--- config.mk ---
export PLATFORM = asap7
export DESIGN_NAME = gray_expand
export DESIGN_NICKNAME = d
export VERILOG_FILES = /design/src/rtl/gray_expand.sv
export SDC_FILE = /design/constraint.sdc
export NUM_CORES = 1
export LEC_CHECK = 0
export ABC_AREA = 1
export BUFFER_PORTS_ARGS = -buffer_cell BUFx2_ASAP7_75t_R
export CAP_MARGIN = 20
export CORE_UTILIZATION = 41
export CORNER = TC
export CTS_BUF_LIST = BUFx8_ASAP7_75t_R
export CTS_CLUSTER_SIZE = 8
export DETAILED_ROUTE_END_ITERATION = 10
export PLACE_DENSITY = 0.71
export SETUP_SLACK_MARGIN = 10.0
export SYNTH_ARGS = -nofsm -noshare
export SYNTH_HDL_FRONTEND = slang
export SYNTH_SLANG_ARGS = --single-unit
export TNS_END_PERCENT = 100
--- constraint.sdc ---
# times in ps, capacitances in fF
create_clock -name clock -period 385 [get_ports clock]
set_input_delay 38.5 -clock clock [delete_from_list [all_inputs] [get_ports clock]]
set_output_delay 38.5 -clock clock [all_outputs]
set_load 0.5 [all_outputs]
--- src/rtl/gray_expand.sv ---
// Grayscale-to-RGB expander: pops 8-bit pixels from an FWFT FIFO and pushes {g,g,g}
// to the output FIFO one cycle later, tracking frame position and flagging line/frame ends.
module gray_expand #(
  parameter int FIFO_DWIDTH_IN  = 8,
  parameter int FIFO_DWIDTH_OUT = 24,
  parameter int IMG_WIDTH       = 720,
  parameter int IMG_HEIGHT      = 540
) (
  input  logic                       clock,
  input  logic                       reset,
  output logic                       fifo_in_rd_en,
  input  logic [FIFO_DWIDTH_IN-1:0]  fifo_in_dout,
  input  logic                       fifo_in_empty,
  output logic                       fifo_out_wr_en,
  output logic [FIFO_DWIDTH_OUT-1:0] fifo_out_din,
  input  logic                       fifo_out_full,
  output logic                       line_done,
  output logic                       frame_done,
  output logic                       busy
);

  localparam int COL_W = (IMG_WIDTH  > 1) ? $clog2(IMG_WIDTH)  : 1;
  localparam int ROW_W = (IMG_HEIGHT > 1) ? $clog2(IMG_HEIGHT) : 1;

  typedef enum logic {
    S_IDLE,
    S_ACTIVE
  } state_t;

  state_t           state;
  logic [COL_W-1:0] col;
  logic [ROW_W-1:0] row;

  logic xfer;
  logic last_col;
  logic last_row;
  logic last_pix;

  // NOTE: the pop strobe is gated by reset so a held reset never drains the input FIFO.
  assign xfer          = reset && !fifo_in_empty && !fifo_out_full;
  assign fifo_in_rd_en = xfer;

  assign last_col = (col == COL_W'(IMG_WIDTH - 1));
  assign last_row = (row == ROW_W'(IMG_HEIGHT - 1));
  assign last_pix = last_col && last_row;

  // NOTE: all state here is updated with non-blocking assignments so every register
  // sees the pre-edge values of the others, regardless of statement order.
  always_ff @(posedge clock) begin
    if (!reset) begin
      state          <= S_IDLE;
      col            <= '0;
      row            <= '0;
      fifo_out_wr_en <= 1'b0;
      fifo_out_din   <= '0;
      line_done      <= 1'b0;
      frame_done     <= 1'b0;
      busy           <= 1'b0;
    end else begin
      fifo_out_wr_en <= xfer;
      line_done      <= xfer && last_col;
      frame_done     <= xfer && last_pix;
      // Busy stays high through the frame_done write, hence it looks at the old state.
      busy           <= (state == S_ACTIVE) || (xfer && !last_pix);

      if (xfer) begin
        fifo_out_din <= {3{fifo_in_dout}};

        if (last_col) begin
          col <= '0;
          row <= last_row ? '0 : row + 1'b1;
        end else begin
          col <= col + 1'b1;
        end

        case (state)
          S_IDLE:   if (!last_pix) state <= S_ACTIVE;
          S_ACTIVE: if (last_pix)  state <= S_IDLE;
          default:  state <= S_IDLE;
        endcase
      end
    end
  end

endmodule

After elaboration in Yosys (flattened, before gate mapping):

Cells that the tools add are included.

* bits in registers: 49
* bits of input ports: 12
* output and inout port bits: 29
* logic and storage cells: 26

* add/sub/neg operators: 2
* equality and inequality tests: 2
* mux-type cells: 3
* reduce and logical (&&, ||, !) cells: 11

Operators by type and width (count)
* adder 10 x 1 -> 10 bit (second input constant): 2
* equality test 10 bit (second input constant): 2
* two-way mux 10 bit: 2
* logical AND 1 bit: 6
* logical NOT 1 bit: 3
* AND reduction 2 bit: 1
* logical OR 1 bit: 1
* two-way mux 1 bit: 1

Depth between registers and ports, before layout:

* depth after elaboration: 5
* mapped depth: 7
* depth with buffers taken out: 7

Worst setup path before layout:

No wires, ideal clock.

* kind: reg2reg
* start point: register row[0]
* end point: register row[6]
* arrival time: 220.9 ps
* required time: 364.8 ps
* path slack: 143.9 ps
* stages on the path, launching flop included: 6
* buffers on the path: 0
* clock period less this slack: 241.1 ps
* cell sequence: DFFHQNx1 -> NOR2x1 -> NAND3x1 -> NOR3x1 -> AO21x1 -> NOR2x1

* longest elaborated chain between the ends: 2
* elaborated cells on any way between the ends: 3
* classes of those cells: add/sub (1); eq/ne (1); mux (1)

RTL lines
* start: declaration: RTL line 32 `logic [ROW_W-1:0] row;`
* start signal: assignment: RTL line 71 `row <= last_row ? '0 : row + 1'b1;`
* adder 10 x 1 -> 10 bit / equality test 10 bit (equally long branches): RTL line 71, 44
* two-way mux 10 bit *: RTL line 71

Every way passes the cells marked *; elsewhere a longest branch is shown, timed or not.
A chain may end at the register's enable or synchronous reset.

Worst setup path in the final report:

* start point: input port reset
* end point: register row[4]

* longest elaborated chain between the ends: 3

RTL lines
* start: declaration: RTL line 10 `input logic reset,`
* logical AND 1 bit (2 in series): RTL line 40 `assign xfer = reset && !fifo_in_empty && !fifo_out_full;`
* AND reduction 2 bit (no source line)

Several ways; a longest one is shown, not always the timed one.

==> results.sh <==
export IMPL_end_kind="flip-flop"
export IMPL_avgSynthCellArea_um2=0.124
export IMPL_rsz0062_at_grt="false"
export IMPL_ys_seq_area_frac=0.374
export IMPL_cts_sinks=33
export IMPL_synth_warnings=1
export IMPL_crit_family="buffers and inverters"
export IMPL_fill_cells=320
export IMPL_grt_pass1_wl_um=665
export IMPL_slew_headroom=0.727
export IMPL_final_common_cell="BUFx2"
export IMPL_numPortBuffers=40
export IMPL_finalNonFillerCells=294
export IMPL_ctsHoldBuffers=0
export IMPL_totalWireLength_um=388
export IMPL_path_class="input pin to flip-flop"
export IMPL_combPwrFrac=0.085
export IMPL_cts_max_path_buffers=2
export IMPL_arrival_ps=314
export IMPL_dp_hpwl_um=313
export IMPL_p_sw_frac=0.229
export IMPL_total_power_uw=207
export IMPL_ys_ff_latch=33
export IMPL_cts_resized=0
export IMPL_dieArea_um2=98.5
export IMPL_p_int_uw=160
export IMPL_place_area_um2=28.9
export IMPL_nets=247
export IMPL_antenna_left=0
export IMPL_cts_tree="built"
export IMPL_final_area_um2=30.0
export IMPL_fin_crit_sh=0.710
export IMPL_critPathLaunchType="input pin"
export IMPL_htreeDepth=2
export IMPL_slew_violations=0
export IMPL_final_cell_mix="BUFx2, DFFHQNx1, INVx1"
export IMPL_start_util=0.417
export IMPL_synthesis_area_um2=25.8
export IMPL_drt_first_iter_violations=16
export IMPL_diodes=0
export IMPL_cp_max_fo=18
export IMPL_grt_ovfl_total=0
export IMPL_core_rowCount=29
export IMPL_tns_ps=0
export IMPL_core_area_um2=61.7
export IMPL_grt_max_degree=19
export IMPL_viasPerCell=5.50
export IMPL_p_sw_uw=47.5
export IMPL_die_w_um=9.93
export IMPL_pwr_share_clk=0.407
export IMPL_path_clk_slew_ps=14
export IMPL_drc_errors=0
export IMPL_cts_buffers=5
export IMPL_cts_setup_buffers=0
export IMPL_syn_num_nets=220
export IMPL_cap_viol_max_count=0
export IMPL_final_layout_size_suffix_gt1_frac=0.288
export IMPL_crit_buf_inv=3
export IMPL_die_h_um=9.93
export IMPL_grt_pass1_vias=1610
export IMPL_grt_usage=0.0522
export IMPL_crit_required_ps=426
export IMPL_pin_count=41
export IMPL_max_clock_freq_mhz=3660
export IMPL_fin_ws_ps=112
export IMPL_ctsRootBufferMaster="BUFx8"
export IMPL_p_leak_nw=25.5
export IMPL_max_stage_delay_ps=58
export IMPL_vias=1617
export IMPL_finClkSkew_ps=2.07
export IMPL_gp_congestion=0.517
export IMPL_outcome="finished, final reports clean"
export IMPL_powerDensity_mw_per_mm2=6920
export IMPL_worstMarginPinSlew_ps=87.3
export IMPL_pwr_share_seq=0.509
export IMPL_drt_first_pass_iters=3
export IMPL_wl_per_cell_um=1.32
export IMPL_finalSetupViolations=0
export IMPL_hold_viol=0
export IMPL_pre_cts_ws_ps=58.6
export IMPL_cp_cell_sequence="BUFx2, INVx4, NOR3x2, INVx2, NOR2x1, NAND2x1, AOI21x1"
export IMPL_crit_slowest_cell="INVx2"
export IMPL_synth_cells=208
export IMPL_hold_path_class="input pin to flip-flop"
export IMPL_post_place_cells=286
export IMPL_layout_min_cycle_time_ps=273
export IMPL_synth_cell_types=24
export IMPL_area_growth_pct=16.4
export IMPL_insertion_delay_ps=47
export IMPL_peakVddDrop_mv=1.86
stage by stage:
step | utilization | hold WS [ps]
final | 0.486 | 12.9
after global routing | 0.486 | 11.7
after CTS | 0.486 | 11.9
after global placement | 0.468 | 53.4
after detailed placement | 0.468 | 53.5
after floorplan | - | 38.2
power by group through the flow:
stage	Sequential (mW)	Combinational [mW]	Clock, mW
finish	0.105	0.0175	0.0844
global route	0.105	0.0186	0.0886
CTS	0.105	0.0178	0.0856
detailed placement	0.109	0.0177	0
global placement	0.109	0.0177	0
floorplan	0.108	0.0124	0
path summary, 6_finish.rpt:
check | from | endpoint | slack (ps) | depth (start not counted)
worst max-delay path | reset | row[4]$_SDFFE_PN0P_ | 112 | 7
worst min-delay path | fifo_in_dout[0] | fifo_out_din[16]$_SDFFE_PN0P_ | 13 | 2
worst max register to register | row[0]$_SDFFE_PN0P_ | row[6]$_SDFFE_PN0P_ | 126 | 5
worst min register to register | col[7]$_SDFFE_PN0P_ | col[7]$_SDFFE_PN0P_ | 54 | 1
sequential cells by signal, indices dropped and copies added (netlist names):
signal          count
busy                1
frame_done          1
line_done           1
row                10
state               1
col                10
fifo_out_wr_en      1
fifo_out_din        8
cell usage after synthesis:
library cell  count  area [um2]
DFFHQNx1         33        9.62
INVx1            27        1.18
NOR2x1           21        1.84
BUFx2            19        1.39
NAND2x1          18        1.57
AND3x1           17        1.49
AO21x1           14        1.22
AOI21x1          12        1.40
NAND3x1           8        1.28
AND2x2            7       0.612
OAI21x1           7       0.816
NOR3x1            5       0.802
OA21x2            3       0.306
OR3x1             3       0.262
XOR2x2            3       0.481
NAND2x2           2       0.292
NOR2x2            2       0.292
AND4x1            1       0.102
BUFx3             1      0.0875
INVx2             1      0.0583
INVx4             1      0.0875
NOR3x2            1       0.292
OR4x1             1       0.102
XOR2x1            1       0.175
layout make-up:
| cell class | count | area [um2] | share of cell area |
|---|---|---|---|
| Inverter | 29 | 1.33 | 0.0443 |
| Sequential cell | 33 | 9.62 | 0.321 |
| Tap cell | 58 | 1.69 | 0.0564 |
| Timing Repair Buffer | 40 | 2.92 | 0.0973 |
| Clock buffer | 5 | 0.875 | 0.0292 |
| Multi-Input combinational cell | 126 | 13.3 | 0.445 |
| Clock inverter | 3 | 0.204 | 0.00681 |
per-layer routing:
metal  routed length, um  up-vias  GRT usage
M1                     -      700          -
M2                   161      827      0.110
M7                     0        -          0
M4                    20       36     0.0207
M6                     0        0          0
M3                   177       54     0.0978
M5                    29        0     0.0285
worst reg2reg max path: stages (launching register included):
cell and delay [ps]:
DFFHQNx1 62, NOR2x1 46, NAND3x1 52, NOR3x1 45
AO21x1 34, NOR2x1 10
cell families (layout without fill, tap and decap cells):
logic type,Yosys count,count (layout),share of synthesized area
AOI/OAI and AO/OA,36,36,0.145
xor gates and xnor gates,4,4,0.0255
buffers and inverters,49,77,0.109
DFF,33,33,0.374
and+or+nand+nor,86,86,0.347
Note: power is estimated with default switching activity, not from simulation.
